This run uses the IHP SG13G2 PDK with a modified .lib file. The gates' delay, capacitance and power values were changed, so the results differ from those of the original IHP SG13G2. The other PDK files (.lef, .gds, wire RC) are unchanged.

<file path="src/rtl/micro_controller_param.sv">
// ----------------------------------------------------------------------------
// micro_controller_param
//   Multi-cycle accumulator microcontroller. The program is streamed in over a
//   valid/ready load port. The core then runs FETCH -> DECODE -> EXECUTE,
//   which takes 3 cycles per instruction, until it executes HALT. From HALT,
//   restart re-runs the program from pc=0.
//
//   Instruction word (INSTR_W = 8 + DATA_W): [op 4][mode 4][operand DATA_W]
//
//   Optional feature macro: MC_IRQ_EN
//     Adds a level interrupt: EPC, an IE bit, saved flags, and the RETI opcode.
//     When MC_IRQ_EN is undefined, irq is ignored and opcode 8 is illegal.
//
// Ports
//   clk, rst_n             clock, async active-low reset
//   load_valid/data/last   program load stream (accepted only in LOAD)
//   load_ready             high only in LOAD
//   restart                leave HALT and re-run from pc=0
//   irq                    level interrupt request (MC_IRQ_EN only)
//   pc, acc, sr            program counter, accumulator, flags {Z,C,S,O}
//   halted                 high in HALT
//   retire                 pulses for the one cycle of each EXECUTE
//   illegal                pulses in EXECUTE on an undefined opcode
// ----------------------------------------------------------------------------
module micro_controller_param #(
    parameter int unsigned DATA_W     = 8,
    parameter int unsigned PC_W       = 8,
    parameter int unsigned DMEM_AW    = 4,
    parameter int unsigned IRQ_VECTOR = 32'h0000_00F0,
    localparam int unsigned INSTR_W   = 8 + DATA_W
) (
    input  logic               clk,
    input  logic               rst_n,
    input  logic               load_valid,
    input  logic [INSTR_W-1:0] load_data,
    input  logic               load_last,
    output logic               load_ready,
    input  logic               restart,
    input  logic               irq,
    output logic [PC_W-1:0]    pc,
    output logic [DATA_W-1:0]  acc,
    output logic [3:0]         sr,
    output logic               halted,
    output logic               retire,
    output logic               illegal
);

    localparam int unsigned Msb = DATA_W - 1;

    localparam logic [3:0] OpNop    = 4'h0;
    localparam logic [3:0] OpHalt   = 4'h1;
    localparam logic [3:0] OpJmp    = 4'h2;
    localparam logic [3:0] OpJz     = 4'h3;
    localparam logic [3:0] OpJc     = 4'h4;
    localparam logic [3:0] OpAluImm = 4'h5;
    localparam logic [3:0] OpAluMem = 4'h6;
    localparam logic [3:0] OpAluSt  = 4'h7;
`ifdef MC_IRQ_EN
    localparam logic [3:0] OpReti   = 4'h8;
`endif

    localparam logic [3:0] AluAdd  = 4'h0;
    localparam logic [3:0] AluSub  = 4'h1;
    localparam logic [3:0] AluAnd  = 4'h2;
    localparam logic [3:0] AluOr   = 4'h3;
    localparam logic [3:0] AluXor  = 4'h4;
    localparam logic [3:0] AluNot  = 4'h5;
    localparam logic [3:0] AluShl  = 4'h6;
    localparam logic [3:0] AluShr  = 4'h7;
    localparam logic [3:0] AluPass = 4'h8;
    localparam logic [3:0] AluInc  = 4'h9;
    localparam logic [3:0] AluDec  = 4'hA;

    typedef enum logic [2:0] {
        StLoad,
        StFetch,
        StDecode,
        StExecute,
        StHalt
    } state_e;

    state_e              state_q, state_d;
    logic [PC_W-1:0]     pc_q, pc_d;
    logic [PC_W-1:0]     load_ptr_q, load_ptr_d;
    logic [DATA_W-1:0]   acc_q, acc_d;
    logic [DATA_W-1:0]   dr_q, dr_d;
    logic [3:0]          sr_q, sr_d;
    logic [INSTR_W-1:0]  ir_q, ir_d;

`ifdef MC_IRQ_EN
    logic                ie_q, ie_d;
    logic [PC_W-1:0]     epc_q, epc_d;
    logic [3:0]          sflags_q, sflags_d;
`else
    logic                unused_irq;
    logic [PC_W-1:0]     unused_irq_vector;
    assign unused_irq        = irq;
    assign unused_irq_vector = PC_W'(IRQ_VECTOR);
`endif

    // Memories are not reset; their contents come only from the load port and stores.
    logic [INSTR_W-1:0]  pmem_q [2**PC_W];
    logic [DATA_W-1:0]   dmem_q [2**DMEM_AW];
    logic                pmem_we;
    logic                dmem_we;

    // Instruction fields
    logic [3:0]          op;
    logic [3:0]          mode;
    logic [DATA_W-1:0]   operand;
    logic [DMEM_AW-1:0]  dm_addr;
    logic [PC_W-1:0]     jmp_target;
    logic [PC_W-1:0]     pc_inc;

    assign op         = ir_q[INSTR_W-1 -: 4];
    assign mode       = ir_q[DATA_W +: 4];
    assign operand    = ir_q[DATA_W-1:0];
    assign dm_addr    = operand[DMEM_AW-1:0];
    assign jmp_target = PC_W'(operand);
    assign pc_inc     = pc_q + PC_W'(1);

    // ALU
    logic [DATA_W-1:0]   op2;
    logic [DATA_W-1:0]   alu_res;
    logic [DATA_W:0]     alu_sum;
    logic                alu_c;
    logic                alu_o;
    logic [3:0]          alu_flags;

    assign op2 = (op == OpAluImm) ? operand : dr_q;

    always_comb begin
        alu_res = acc_q;
        alu_sum = '0;
        alu_c   = sr_q[2];
        alu_o   = sr_q[0];
        case (mode)
            AluAdd: begin
                alu_sum = {1'b0, acc_q} + {1'b0, op2};
                alu_res = alu_sum[Msb:0];
                alu_c   = alu_sum[DATA_W];
                alu_o   = (acc_q[Msb] == op2[Msb]) && (alu_res[Msb] != acc_q[Msb]);
            end
            AluSub: begin
                // Top bit of the widened difference is the borrow.
                alu_sum = {1'b0, acc_q} - {1'b0, op2};
                alu_res = alu_sum[Msb:0];
                alu_c   = alu_sum[DATA_W];
                alu_o   = (acc_q[Msb] != op2[Msb]) && (alu_res[Msb] != acc_q[Msb]);
            end
            AluAnd:  alu_res = acc_q & op2;
            AluOr:   alu_res = acc_q | op2;
            AluXor:  alu_res = acc_q ^ op2;
            AluNot:  alu_res = ~acc_q;
            AluShl: begin
                alu_res = {acc_q[Msb-1:0], 1'b0};
                alu_c   = acc_q[Msb];
                alu_o   = 1'b0;
            end
            AluShr: begin
                alu_res = {1'b0, acc_q[Msb:1]};
                alu_c   = acc_q[0];
                alu_o   = 1'b0;
            end
            AluPass: alu_res = op2;
            AluInc: begin
                alu_sum = {1'b0, acc_q} + (DATA_W+1)'(1);
                alu_res = alu_sum[Msb:0];
                alu_c   = alu_sum[DATA_W];
                alu_o   = alu_res[Msb] & ~acc_q[Msb];
            end
            AluDec: begin
                alu_sum = {1'b0, acc_q} - (DATA_W+1)'(1);
                alu_res = alu_sum[Msb:0];
                alu_c   = alu_sum[DATA_W];
                alu_o   = acc_q[Msb] & ~alu_res[Msb];
            end
            default: alu_res = acc_q;
        endcase
    end

    assign alu_flags = {alu_res == '0, alu_c, alu_res[Msb], alu_o};

    // Next-state logic
    always_comb begin
        state_d    = state_q;
        pc_d       = pc_q;
        load_ptr_d = load_ptr_q;
        acc_d      = acc_q;
        dr_d       = dr_q;
        sr_d       = sr_q;
        ir_d       = ir_q;
        pmem_we    = 1'b0;
        dmem_we    = 1'b0;
        illegal    = 1'b0;
`ifdef MC_IRQ_EN
        ie_d       = ie_q;
        epc_d      = epc_q;
        sflags_d   = sflags_q;
`endif
        unique case (state_q)
            StLoad: begin
                if (load_valid) begin
                    pmem_we    = 1'b1;
                    load_ptr_d = load_ptr_q + PC_W'(1);
                    // A full memory ends the load even without load_last.
                    if (load_last || (&load_ptr_q)) begin
                        state_d = StFetch;
                        pc_d    = '0;
                        acc_d   = '0;
                        sr_d    = '0;
`ifdef MC_IRQ_EN
                        ie_d    = 1'b1;
`endif
                    end
                end
            end
            StFetch: begin
                ir_d    = pmem_q[pc_q];
                state_d = StDecode;
            end
            StDecode: begin
                dr_d    = dmem_q[dm_addr];
                state_d = StExecute;
            end
            StExecute: begin
                state_d = StFetch;
                pc_d    = pc_inc;
                case (op)
                    OpNop: ;
                    OpHalt: state_d = StHalt;
                    OpJmp:  pc_d = jmp_target;
                    OpJz:   if (sr_q[3]) pc_d = jmp_target;
                    OpJc:   if (sr_q[2]) pc_d = jmp_target;
                    OpAluImm, OpAluMem: begin
                        acc_d = alu_res;
                        sr_d  = alu_flags;
                    end
                    OpAluSt: begin
                        dmem_we = 1'b1;
                        sr_d    = alu_flags;
                    end
`ifdef MC_IRQ_EN
                    OpReti: begin
                        pc_d = epc_q;
                        sr_d = sflags_q;
                        ie_d = 1'b1;
                    end
`endif
                    default: illegal = 1'b1;
                endcase
`ifdef MC_IRQ_EN
                // Interrupt entry replaces the pc update of this EXECUTE, so it costs no cycles.
                if (irq && ie_q && !(op inside {OpJmp, OpJz, OpJc, OpHalt})) begin
                    epc_d    = pc_d;
                    sflags_d = sr_d;
                    ie_d     = 1'b0;
                    pc_d     = PC_W'(IRQ_VECTOR);
                end
`endif
            end
            StHalt: begin
                if (restart) begin
                    state_d = StFetch;
                    pc_d    = '0;
                    acc_d   = '0;
                    sr_d    = '0;
`ifdef MC_IRQ_EN
                    ie_d    = 1'b1;
`endif
                end
            end
            default: state_d = StLoad;
        endcase
    end

    always_ff @(posedge clk or negedge rst_n) begin
        if (!rst_n) begin
            state_q    <= StLoad;
            pc_q       <= '0;
            load_ptr_q <= '0;
            acc_q      <= '0;
            dr_q       <= '0;
            sr_q       <= '0;
            ir_q       <= '0;
`ifdef MC_IRQ_EN
            ie_q       <= 1'b0;
            epc_q      <= '0;
            sflags_q   <= '0;
`endif
        end else begin
            state_q    <= state_d;
            pc_q       <= pc_d;
            load_ptr_q <= load_ptr_d;
            acc_q      <= acc_d;
            dr_q       <= dr_d;
            sr_q       <= sr_d;
            ir_q       <= ir_d;
`ifdef MC_IRQ_EN
            ie_q       <= ie_d;
            epc_q      <= epc_d;
            sflags_q   <= sflags_d;
`endif
        end
    end

    always_ff @(posedge clk) begin
        if (pmem_we) pmem_q[load_ptr_q] <= load_data;
        if (dmem_we) dmem_q[dm_addr] <= alu_res;
    end

    assign load_ready = (state_q == StLoad);
    assign halted     = (state_q == StHalt);
    assign retire     = (state_q == StExecute);
    assign pc         = pc_q;
    assign acc        = acc_q;
    assign sr         = sr_q;

endmodule

</file>
<file path="config.mk">
export PLATFORM = ihp-sg13g2
export DESIGN_NAME = micro_controller_param
export DESIGN_NICKNAME = d
export VERILOG_FILES = /design/src/rtl/micro_controller_param.sv
export SDC_FILE = /design/constraint.sdc
export NUM_CORES = 2
export LEC_CHECK = 0
export BUFFER_PORTS_ARGS = -buffer_cell sg13g2_buf_2
export CORE_AREA = 24 24 718 1067
export CTS_CLUSTER_SIZE = 6
export DETAILED_ROUTE_END_ITERATION = 16
export DIE_AREA = 0 0 742 1091
export LIB_FILES = /design/modified/sg13g2_stdcell_typ_1p20V_25C.lib
export PLACE_DENSITY = 0.74
export SLEW_MARGIN = 0
export SYNTH_ARGS = -nofsm -noshare
export SYNTH_HDL_FRONTEND = slang
export SYNTH_MEMORY_MAX_BITS = 65536
export SYNTH_SLANG_ARGS = --single-unit
export TNS_END_PERCENT = 30
</file>
<file path="constraint.sdc">
create_clock -name clk -period 1.6 [get_ports clk]
set_clock_uncertainty 0.1 [all_clocks]
set_input_delay 0.08 -clock clk [delete_from_list [all_inputs] [get_ports clk]]
set_output_delay 0.08 -clock clk [all_outputs]
set_load 0.02 [all_outputs]
</file>
<file path="ihp-sg13g2_excerpts/config.mk">
# From ihp-sg13g2/config.mk (excerpt)
# The design's config.mk overrides what is set with ?=.
export DONT_USE_CELLS += \
sg13g2_lgcp_1 \
sg13g2_sighold \
sg13g2_slgcp_1 \
sg13g2_dfrbp_2
export MIN_ROUTING_LAYER    ?= Metal2
export MAX_ROUTING_LAYER    ?= Metal5
</file>
<file path="ihp-sg13g2_excerpts/tech.lef">
# From ihp-sg13g2/lef/sg13g2_tech.lef (excerpt)
LAYER Metal1
  TYPE ROUTING ;
  DIRECTION HORIZONTAL ;
  PITCH 0.42 ;
  WIDTH 0.16 ;
END Metal1
LAYER Metal2
  TYPE ROUTING ;
  DIRECTION VERTICAL ;
  PITCH 0.48 ;
  WIDTH 0.20 ;
END Metal2
LAYER Metal3
  TYPE ROUTING ;
  DIRECTION HORIZONTAL ;
  PITCH 0.42 ;
  WIDTH 0.20 ;
END Metal3
LAYER Metal4
  TYPE ROUTING ;
  DIRECTION VERTICAL ;
  PITCH 0.48 ;
  WIDTH 0.20 ;
END Metal4
LAYER Metal5
  TYPE ROUTING ;
  DIRECTION HORIZONTAL ;
  PITCH 0.42 ;
  WIDTH 0.20 ;
END Metal5
# From ihp-sg13g2/lef/sg13g2_stdcell.lef (excerpt)
SITE CoreSite
  CLASS CORE ;
  SIZE 0.48 BY 3.78 ;
END CoreSite
</file>
<file path="ihp-sg13g2_excerpts/setRC.tcl">
# From ihp-sg13g2/setRC.tcl (excerpt)
# Resistance in kohm and capacitance in pF, per um of wire. Final timing uses extracted values instead.
set_layer_rc -layer Metal2 -resistance 2.53519E-03 -capacitance 1.69121E-04
set_layer_rc -layer Metal3 -resistance 1.54329E-03 -capacitance 1.82832E-04
set_layer_rc -layer Metal4 -resistance 6.31424E-04 -capacitance 1.66454E-04
set_layer_rc -layer Metal5 -resistance 6.84051E-04 -capacitance 8.57431E-05
set_wire_rc -signal -resistance 2.07259E-03 -capacitance 1.73072E-04
set_wire_rc -clock -resistance 2.48603E-03 -capacitance 1.44812E-04
</file>
<file path="ihp-sg13g2_excerpts/modified/cells.lib">
/* modified .lib: these are not the original PDK's values */
/* An excerpt, not the whole library; the values are the modified ones that the flow read. Cells:
   for some kinds of gate, the type with the most instances after synthesis. Some cells of the worst
   setup path after layout are included. Delay tables are given for some arcs of that path, cut to
   the rows and columns near its slews and loads. Where several tables fit an arc's edges, the
   slowest sets its delay; tables that set no delay on this path are left out. The other tables are
   samples, cut to their first index points. Everything else is left out. */
/* /design/modified/sg13g2_stdcell_typ_1p20V_25C.lib (modified) */
library (sg13g2_stdcell_typ_1p20V_25C) {
  delay_model : table_lookup;
  capacitive_load_unit (1,pf);
  leakage_power_unit : "1pW";
  time_unit : "1ns";
  voltage_unit : "1V";
  nom_voltage : 1.2;
  power_lut_template (POWER_7x7ds1) {
    variable_1 : input_transition_time;
    variable_2 : total_output_net_capacitance;
  }
  lu_table_template (TIMING_DELAY_7x7ds1) {
    variable_1 : input_net_transition;
    variable_2 : total_output_net_capacitance;
  }
  power_lut_template (passive_POWER_7x1ds1) {
    variable_1 : input_transition_time;
  }
  cell (sg13g2_a21oi_1) {
    area : 9.072;
    cell_leakage_power : 68.6862;
    pin (Y) {
      direction : "output";
      function : "!((A1*A2)+B1)";
    }
    pin (A1) {
      direction : "input";
      capacitance : 0.002381;
    }
    pin (A2) {
      direction : "input";
      capacitance : 0.0024091;
    }
    pin (B1) {
      direction : "input";
      capacitance : 0.00227385;
    }
  }
  cell (sg13g2_a22oi_1) {
    area : 10.8486;
    pin (Y) {
      direction : "output";
      function : "!((A1*A2)+(B1*B2))";
      timing () {
        related_pin : "B1";
        timing_sense : negative_unate;
        timing_type : combinational;
        when : "(A1 * !A2)";
        cell_rise (TIMING_DELAY_7x7ds1) {
          index_1 ("0.0186, 0.0966, 0.174");
          index_2 ("0.001, 0.0234, 0.039");
          values ( \
            "0.0461799, 0.153321, 0.226384", \
            "0.0709508, 0.182434, 0.255723", \
            "0.0878469, 0.210304, 0.284184" \
          );
        }
      }
    }
    pin (A1) {
      direction : "input";
      capacitance : 0.00245185;
    }
    pin (A2) {
      direction : "input";
      capacitance : 0.0024456;
    }
    pin (B1) {
      direction : "input";
      capacitance : 0.00239992;
    }
    pin (B2) {
      direction : "input";
      capacitance : 0.00238216;
    }
  }
  cell (sg13g2_and2_1) {
    area : 9.072;
    cell_leakage_power : 96.327;
    pin (X) {
      direction : "output";
      function : "(A*B)";
      timing () {
        related_pin : "A";
        timing_sense : positive_unate;
        timing_type : combinational;
        cell_rise (TIMING_DELAY_7x7ds1) {
          index_1 ("0.0186, 0.0966");
          index_2 ("0.001, 0.0234");
          values ( \
            "0.0351377, 0.0715935", \
            "0.0521982, 0.0891699" \
          );
        }
      }
    }
    pin (A) {
      direction : "input";
      capacitance : 0.00231373;
    }
    pin (B) {
      direction : "input";
      capacitance : 0.00230787;
    }
  }
  cell (sg13g2_buf_1) {
    area : 7.2576;
    cell_leakage_power : 93.7694;
    pin (X) {
      direction : "output";
      function : "A";
      internal_power () {
        related_pin : "A";
        rise_power (POWER_7x7ds1) {
          index_1 ("0.0186, 0.0966");
          index_2 ("0.001, 0.0234");
          values ( \
            "0.00474297, 0.00508327", \
            "0.00451773, 0.00479666" \
          );
        }
      }
    }
    pin (A) {
      direction : "input";
      capacitance : 0.00208232;
    }
  }
  cell (sg13g2_buf_2) {
    area : 9.072;
    pin (X) {
      direction : "output";
      function : "A";
      timing () {
        related_pin : "A";
        timing_sense : positive_unate;
        timing_type : combinational;
        cell_rise (TIMING_DELAY_7x7ds1) {
          index_1 ("0.0186, 0.0966");
          index_2 ("0.001, 0.0468");
          values ( \
            "0.0386871, 0.0870794", \
            "0.0645208, 0.113659" \
          );
        }
      }
    }
    pin (A) {
      direction : "input";
      capacitance : 0.00240972;
    }
  }
  cell (sg13g2_dfrbpq_1) {
    area : 48.9888;
    cell_leakage_power : 285.889;
    pin (Q) {
      direction : "output";
      function : "IQ";
    }
    pin (CLK) {
      direction : "input";
      capacitance : 0.00276968;
      internal_power () {
        rise_power (passive_POWER_7x1ds1) {
          index_1 ("0.0186, 0.0966, 0.174");
          values ( \
            "0.00662808, 0.0063963, 0.00641214" \
          );
        }
      }
    }
    pin (D) {
      direction : "input";
      capacitance : 0.00141962;
    }
    pin (RESET_B) {
      direction : "input";
      capacitance : 0.00508666;
    }
    ff (IQ,IQN) {
      clear : "RESET_B'";
      clocked_on : "CLK";
      next_state : "D";
    }
  }
  cell (sg13g2_dfrbpq_2) {
    area : 50.8032;
    pin (Q) {
      direction : "output";
      function : "IQ";
      timing () {
        related_pin : "CLK";
        timing_sense : non_unate;
        timing_type : rising_edge;
        cell_rise (TIMING_DELAY_7x7ds1) {
          index_1 ("0.0186, 0.0966, 0.174");
          index_2 ("0.001, 0.0468");
          values ( \
            "0.144032, 0.205751", \
            "0.176324, 0.238035", \
            "0.198415, 0.260112" \
          );
        }
      }
    }
    pin (CLK) {
      direction : "input";
      capacitance : 0.00277906;
    }
    pin (D) {
      direction : "input";
      capacitance : 0.00142328;
    }
    pin (RESET_B) {
      direction : "input";
      capacitance : 0.00513072;
    }
    ff (IQ,IQN) {
      clear : "RESET_B'";
      clocked_on : "CLK";
      next_state : "D";
    }
  }
  cell (sg13g2_inv_1) {
    area : 5.4432;
    cell_leakage_power : 31.5016;
    pin (Y) {
      direction : "output";
      function : "!(A)";
      timing () {
        related_pin : "A";
        timing_sense : negative_unate;
        timing_type : combinational;
        cell_rise (TIMING_DELAY_7x7ds1) {
          index_1 ("0.0186, 0.0966");
          index_2 ("0.001, 0.0234, 0.039");
          values ( \
            "0.0108993, 0.0449954, 0.0679126", \
            "0.0211117, 0.0675109, 0.0913413" \
          );
        }
      }
    }
    pin (A) {
      direction : "input";
      capacitance : 0.00286745;
    }
  }
  cell (sg13g2_mux2_1) {
    area : 18.144;
    cell_leakage_power : 150.267;
    pin (X) {
      direction : "output";
      function : "(!S*A0)+(S*A1)";
      timing () {
        related_pin : "A0";
        timing_sense : positive_unate;
        timing_type : combinational;
        cell_rise (TIMING_DELAY_7x7ds1) {
          index_1 ("0.0186, 0.0966, 0.174");
          index_2 ("0.001, 0.0234");
          values ( \
            "0.0404365, 0.076582", \
            "0.0586134, 0.0949291", \
            "0.0709826, 0.107755" \
          );
        }
      }
      internal_power () {
        related_pin : "S";
        rise_power (POWER_7x7ds1) {
          index_1 ("0.0186, 0.0966, 0.174");
          index_2 ("0.001, 0.0234, 0.039");
          values ( \
            "0.00499222, 0.00520155, 0.00521668", \
            "0.00494199, 0.0051407, 0.00517282", \
            "0.00492483, 0.0050846, 0.00511848" \
          );
        }
      }
    }
    pin (A0) {
      direction : "input";
      capacitance : 0.00261372;
    }
    pin (A1) {
      direction : "input";
      capacitance : 0.00271153;
    }
    pin (S) {
      direction : "input";
      capacitance : 0.00474729;
    }
  }
  cell (sg13g2_nand2_1) {
    area : 7.2576;
    cell_leakage_power : 64.9965;
    pin (Y) {
      direction : "output";
      function : "!(A*B)";
    }
    pin (A) {
      direction : "input";
      capacitance : 0.00210673;
    }
    pin (B) {
      direction : "input";
      capacitance : 0.00217403;
    }
  }
  cell (sg13g2_nand4_1) {
    area : 10.8864;
    pin (Y) {
      direction : "output";
      function : "!(A*B*C*D)";
      timing () {
        related_pin : "B";
        timing_sense : negative_unate;
        timing_type : combinational;
        cell_fall (TIMING_DELAY_7x7ds1) {
          index_1 ("0.0966, 0.174");
          index_2 ("0.001, 0.0234");
          values ( \
            "0.0825388, 0.239041", \
            "0.0982056, 0.264856" \
          );
        }
      }
    }
    pin (A) {
      direction : "input";
      capacitance : 0.00209585;
    }
    pin (B) {
      direction : "input";
      capacitance : 0.00219755;
    }
    pin (C) {
      direction : "input";
      capacitance : 0.00221122;
    }
    pin (D) {
      direction : "input";
      capacitance : 0.00218952;
    }
  }
  cell (sg13g2_nor2_1) {
    area : 7.2576;
    cell_leakage_power : 60.5342;
    pin (Y) {
      direction : "output";
      function : "!(A+B)";
      timing () {
        related_pin : "A";
        timing_sense : negative_unate;
        timing_type : combinational;
        cell_rise (TIMING_DELAY_7x7ds1) {
          index_1 ("0.0186, 0.0966");
          index_2 ("0.001, 0.0234");
          values ( \
            "0.0331388, 0.136604", \
            "0.0518324, 0.161192" \
          );
        }
      }
    }
    pin (A) {
      direction : "input";
      capacitance : 0.0022501;
    }
    pin (B) {
      direction : "input";
      capacitance : 0.0021601;
    }
  }
  cell (sg13g2_o21ai_1) {
    area : 9.072;
    cell_leakage_power : 88.648;
    pin (Y) {
      direction : "output";
      function : "!((A1+A2)*B1)";
      timing () {
        related_pin : "B1";
        timing_sense : negative_unate;
        timing_type : combinational;
        when : "(!A1 * A2)";
        cell_fall (TIMING_DELAY_7x7ds1) {
          index_1 ("0.0186, 0.0966, 0.174");
          index_2 ("0.001, 0.0234");
          values ( \
            "0.0299218, 0.122913", \
            "0.0502923, 0.161607", \
            "0.0611094, 0.194685" \
          );
        }
      }
    }
    pin (A1) {
      direction : "input";
      capacitance : 0.00289953;
    }
    pin (A2) {
      direction : "input";
      capacitance : 0.00287292;
    }
    pin (B1) {
      direction : "input";
      capacitance : 0.00276028;
    }
  }
  cell (sg13g2_or2_1) {
    area : 9.072;
    cell_leakage_power : 109.15;
    pin (X) {
      direction : "output";
      function : "(A+B)";
      timing () {
        related_pin : "A";
        timing_sense : positive_unate;
        timing_type : combinational;
        cell_rise (TIMING_DELAY_7x7ds1) {
          index_1 ("0.0186, 0.0966, 0.174");
          index_2 ("0.001, 0.0234");
          values ( \
            "0.0343837, 0.074628", \
            "0.0570535, 0.0976171", \
            "0.0716732, 0.112767" \
          );
        }
      }
    }
    pin (A) {
      direction : "input";
      capacitance : 0.00175281;
    }
    pin (B) {
      direction : "input";
      capacitance : 0.00163096;
    }
  }
  cell (sg13g2_tiehi) {
    area : 7.2576;
    cell_leakage_power : 58.0661;
    pin (L_HI) {
      direction : "output";
      function : "1";
    }
  }
  cell (sg13g2_xnor2_1) {
    area : 14.5152;
    cell_leakage_power : 114.913;
    pin (Y) {
      direction : "output";
      function : "!(A^B)";
      timing () {
        related_pin : "A";
        timing_sense : non_unate;
        timing_type : combinational;
        cell_fall (TIMING_DELAY_7x7ds1) {
          index_1 ("0.0186, 0.0966, 0.174, 0.3294");
          index_2 ("0.001, 0.0234, 0.039");
          values ( \
            "0.0363334, 0.107779, 0.156277", \
            "0.0578674, 0.1354, 0.184343", \
            "0.0719564, 0.159305, 0.210168", \
            "0.0914123, 0.19888, 0.255562" \
          );
        }
      }
    }
    pin (A) {
      direction : "input";
      capacitance : 0.00567801;
    }
    pin (B) {
      direction : "input";
      capacitance : 0.00513919;
    }
  }
}
</file>
# results with the modified .lib
# Use of the excerpt's cells after synthesis
# synth_cells_by_type
cell	n	area_um2
dfrbpq_1	4279	209623.1
mux2_1	4127	74880.3
buf_1	1416	10276.8
nor2_1	350	2540.2
o21ai_1	192	1741.8
nand2_1	186	1349.9
buf_2	153	1388.0
a21oi_1	78	707.6
or2_1	38	344.7
inv_1	30	163.3
a22oi_1	25	271.2
and2_1	18	163.3
xnor2_1	17	246.8
nand4_1	11	119.8
tiehi	1	7.3
other types (19)	1620	55847.2
total	12541	359671.2

# Cell delays on the worst setup path of the routed design
# With extracted wires. A load is pins plus wire; the timer also models wire resistance, so a delay can differ from the table's value at that load.
# layout_path_start
path_kind	reg2reg
launch_clock_arrival_ns	0.3720
# layout_path_arcs
cell	arc	edge_in_out	wire_delay_in_ns	input_transition_ns	output_load_pF	arc_delay_ns	out_arrival_ns
dfrbpq_2	CLK->Q	rise->rise	0.0000	0.0145	0.0245	0.1739	0.5458
buf_2	A->X	rise->rise	0.0003	0.0528	0.0052	0.0545	0.6007
nand2b_1	A_N->Y	rise->rise	0.0000	0.0167	0.0038	0.0506	0.6513
o21ai_1	B1->Y	rise->fall	0.0000	0.0347	0.0121	0.0821	0.7334
o21ai_1	A1->Y	fall->rise	0.0001	0.0855	0.0076	0.1357	0.8692
a22oi_1	A2->Y	rise->fall	0.0000	0.1083	0.0079	0.0922	0.9614
o21ai_1	A1->Y	fall->rise	0.0001	0.0623	0.0084	0.1323	1.0938
nand4_1	B->Y	rise->fall	0.0001	0.1138	0.0073	0.1307	1.2246
a22oi_1	B1->Y	fall->rise	0.0001	0.1023	0.0126	0.1304	1.3551
xnor2_1	A->Y	rise->fall	0.0002	0.1178	0.0036	0.0709	1.4262
a221oi_1	B1->Y	fall->rise	0.0000	0.0371	0.0048	0.1102	1.5364
buf_4	A->X	rise->rise	0.0000	0.1034	0.0536	0.1082	1.6447
buf_2	A->X	rise->rise	0.0002	0.0486	0.0113	0.0595	1.7044
buf_8	A->X	rise->rise	0.0002	0.0241	0.0188	0.0451	1.7497
o21ai_1	A2->Y	rise->fall	0.0002	0.0157	0.0048	0.0532	1.8031
# layout_path_end
arrival_ns	1.8031
t_required_ns	1.7628
path_slack_ns	-0.0403

# results with the modified .lib
==> results by stage <==
Detailed routing:
- The mean routed wirelength per cell is 39.5 µm.
- The post-detailed-routing wire length is 740000 µm.
- The number of remaining DRC errors is 0.
- The detailed router finished its first iteration with approximately 6800 violations.
- The average vias per placed instance is roughly 6.3.
- The count of TritonRoute iterations in the first routing pass is 5.
- The routed layout has 118155 vias.
- The residual antenna-violating net count after detailed routing is 0.

Power:
- The leakage dissipation is about 19000 nW.
- Power spread over the standard cell area amounts to between 500 and 600 nW/µm².
- The total power draw is approximately 240 mW.
- IR analysis of the VDD net gives a maximum drop of roughly 23 mV.

STA:
- The number of hold violations in the final report is 0.
- The max-fanout violation count came to 6.
- The final critical path takes up 103% of the cycle.
- Setup violations remaining at the end of the flow were counted as 9.
- The smallest clock period supported by the final layout is computed as roughly 1.6 ns.
- For the pin with the worst max-slew slack, the measured transition is about 0.36 ns.
- The sum of negative setup slack is -0.191 ns.
- Measured against its own limit, the worst slew margin works out to 85.5%.
- The maximum frequency from static timing analysis is between 0.6 and 0.7 GHz.
- Setup slack on the critical path of the routed design comes to -0.0403 ns.
- Setup repair after global routing could not meet its margin everywhere.
- The max-slew violation total from the final report is 0.

Floorplanning:
- The placement row count is roughly 280.
- The height of the chip is ~1100 µm.
- The number of well-tap cells placed is 0.
- The core region is between 700000 and 800000 µm².
- Once the floorplan was initialized, standard cells occupied between 40% and 50% of the core.
- The top-level I/O count is 46.
- The die covers between 800000 and 900000 µm².
- The die is 742 µm wide.

Placed design:
- The number of placed instances with taps included is 17721.
- The sum of net half-perimeters after detailed placement is ~560000 µm.
- The count of buffers from port buffering is between 40 and 50.
- The placer congestion estimate is about 0.5.
- The placed standard-cell area is ~410000 µm².

Clocking:
- TritonCTS built the clock tree.
- Clock-pin slew was measured on the worst setup and hold paths at about 0.010 ns.
- Clock tree synthesis found a total of 4279 sinks.
- The buffer type at the clock tree root is sg13g2_buf_16.
- The clock insertion delay at the later pin of the skew report is approximately 0.38 ns.
- The buffer depth of the longest clock path is 5.
- Buffers inserted during clock tree synthesis total around 910.
- The number of levels in the clock H-tree is 7.

Outcome:
- The flow ran to the end, but the final reports show violations.
- The checks that failed: fanout limit, setup timing.

Flow run:
- The tool flagged a number of max-cap violations equal to 0.

Worst setup path:
- The required time of the worst setup path is 1.76 ns.
- STA classifies the critical path startpoint as a flip-flop.
- STA classifies the critical path endpoint as a flip-flop.
- The data arrival time of the critical path is around 1.8 ns.
- The worst setup path is of the flip-flop to flip-flop kind.
- The worst-path maximum fanout is 7.

Hold path:
- The min-delay analysis places its worst path in the category flip-flop to flip-flop.

Global routing:
- The maximum number of pins on one net before global-route repair is 17.
- The first global-routing pass estimated approximately 1100000 µm of wire.
- Global routing used 11.5% of the available tracks.
- The total overflow left after global routing is 0.
- The via count of the first global-routing pass came to roughly 130k.
- The number of antenna violations at the first check in global routing is 55.

Synth:
- The distinct cell type count after synthesis is 34.
- The main flop type after synthesis is sg13g2_dfrbpq_1.
- After synthesis, the mean cell area works out to 28.7 µm².
- The number of register bits inferred by synthesis is 4279.
- Yosys attributes the largest share of cell area to sg13g2_dfrbpq_1, sg13g2_mux2_1, sg13g2_mux4_1, sg13g2_buf_1, sg13g2_nor2_1.
- The leading area contributor after synthesis is sg13g2_dfrbpq_1.
- For this run, the number of Yosys warnings is 1.
- The post-synth design cell area is 360000 µm².
- The sequential element share of the synthesized area is roughly three fifths.
- Summed over its instances, the top area cell type makes up a little under 60% of the synthesized netlist area.
- The number of instances in the synthesized netlist is between 10000 and 15000.

Layout:
- The filler cells instantiated in the layout total 31278.
- The share of final-layout standard cells stronger than drive strength 1 is 11.9%.
- The final cell area excluding filler cells is approximately 450000 µm².
- The count of nets after finishing is approximately 19000.
- Relative to the synthesized area, the layout overhead comes to 25.5%.
- The sequential cell area is about 210000 µm².
- The post-layout instance count excluding filler cells is between 15000 and 20000.
- The multi-input combinational cells in the finished layout cover a total of around 140000 µm².
## routing by layer
| metal | wire length (µm) | GRT usage (%) | vias up |
|---|---|---|---|
| Metal3 | 302000 | 17.1 | 2463 |
| Metal4 | 27800 | 0.472 | 41 |
| Metal1 | - | - | 59579 |
| Metal5 | 785 | 0.0337 | - |
| Metal2 | 410000 | 29.5 | 56072 |
## critical path, stage by stage (launching register included)
cell,delay (ns)
sg13g2_dfrbpq_2,0.17
sg13g2_buf_2,0.05
sg13g2_nand2b_1,0.05
sg13g2_o21ai_1,0.08
sg13g2_o21ai_1,0.14
sg13g2_a22oi_1,0.09
sg13g2_o21ai_1,0.13
sg13g2_nand4_1,0.13
sg13g2_a22oi_1,0.13
sg13g2_xnor2_1,0.07
sg13g2_a221oi_1,0.11
sg13g2_buf_4,0.11
sg13g2_buf_2,0.06
sg13g2_buf_8,0.05
sg13g2_o21ai_1,0.05
## state kept, by name (all words and copies together) (netlist names)
| register | flops |
|---|---|
| pc | 8 |
| load_ptr_q | 8 |
| dmem_q | 128 |
| pmem_q | 4096 |
| acc | 8 |
| dr_q | 8 |
| ir_q | 16 |
| state_q | 3 |
| sr | 4 |
## area by class of cell
class | instances | area share, %
flip-flops and latches | 4279 | 46.4
clock inverters | 2 | 0.00362
diodes | 9 | 0.0109
tie cells | 4224 | 6.79
repair buffers | 2599 | 6.48
multi-input cells | 6638 | 30.5
clock buffers | 965 | 9.70
inverters | 30 | 0.0362
## metrics by stage
stage          hold slack (ns)  setup slack (ns)  util, %
6_report                 0.126           -0.0403     62.6
5_1_grt                 0.0119            -0.130     62.6
4_1_cts                0.00906          0.000326     62.5
3_5_place_dp             0.124           -0.0294     56.4
3_3_place_gp             0.123           -0.0412     56.4
2_1_floorplan           0.0634            0.0375        -
## repair_timing
action,in CTS,in global routing
pin swaps,0,38
gates resized for setup,3,39
gates cloned,0,0
setup buffers,0,18
hold endpoints to repair,1938,0
endpoints found under the setup margin,29,142
hold buffers,31,0
## path summary, 6_finish.rpt
check	from	to	slack [ns]	cells after the start
worst min register to register	pmem_q[174][12]	pmem_q[174][12]	0.13	1
max in group asynchronous	rst_n	ir_q[0]	0.74	5
worst min-delay path	pmem_q[174][12]	pmem_q[174][12]	0.13	1
worst max register to register	acc[1]	dmem_q[8][7]	-0.04	14
worst max-delay path	acc[1]	dmem_q[8][7]	-0.04	14
min in group asynchronous	rst_n	ir_q[10]	0.45	4
## power breakdown
group	internal, mW	switching (mW)	total [mW]
clock	72.8	36.0	109
combinational	21.2	20.4	41.6
sequential	89.5	1.04	90.5
total	184	57.5	241
## cells in the final DEF (no fill, tap or decap), drive strengths merged
master	netlist	final
nand2b	24	24
nand4	11	11
or3	4	4
tiehi	1	4224
a221oi	21	21
and3	2	2
a22oi	25	25
buf	1593	3533
nor4	10	10
a21oi	78	78
and4	2	2
antennanp	0	9
or2	38	38
nor2b	33	33
nor2	352	352
nand3b	4	4
nand3	43	43
nor3	31	31
o21ai	192	192
mux4	1398	1398
dfrbpq	4279	4279
and2	18	18
a21o	20	20
inv	30	32
nand2	187	187
dlygate4sd3	0	31
xnor2	17	17
or4	1	1
mux2	4127	4127
## synth_stat cells (all sizes together) (4+ instances only)
master,number
or3,4
nand2b,24
a22oi,25
nor2b,33
nor4,10
or2,38
mux4,1398
dfrbpq,4279
nand4,11
and2,18
buf,1593
nand3,43
a21o,20
mux2,4127
a21oi,78
nand2,187
a221oi,21
nand3b,4
nor3,31
inv,30
nor2,352
o21ai,192
xnor2,17
## cells by family after synthesis
family	Yosys count	synth area share [%]
AOI/OAI and AO/OA	336	0.912
xor gates and xnor gates	17	0.0686
buffers and inverters	1623	3.43
DFF	4279	58.3
muxes	5525	35.6
other	1	0.00202
and+or+nand+nor	760	1.68
Note: power is estimated with default switching activity, not from simulation.
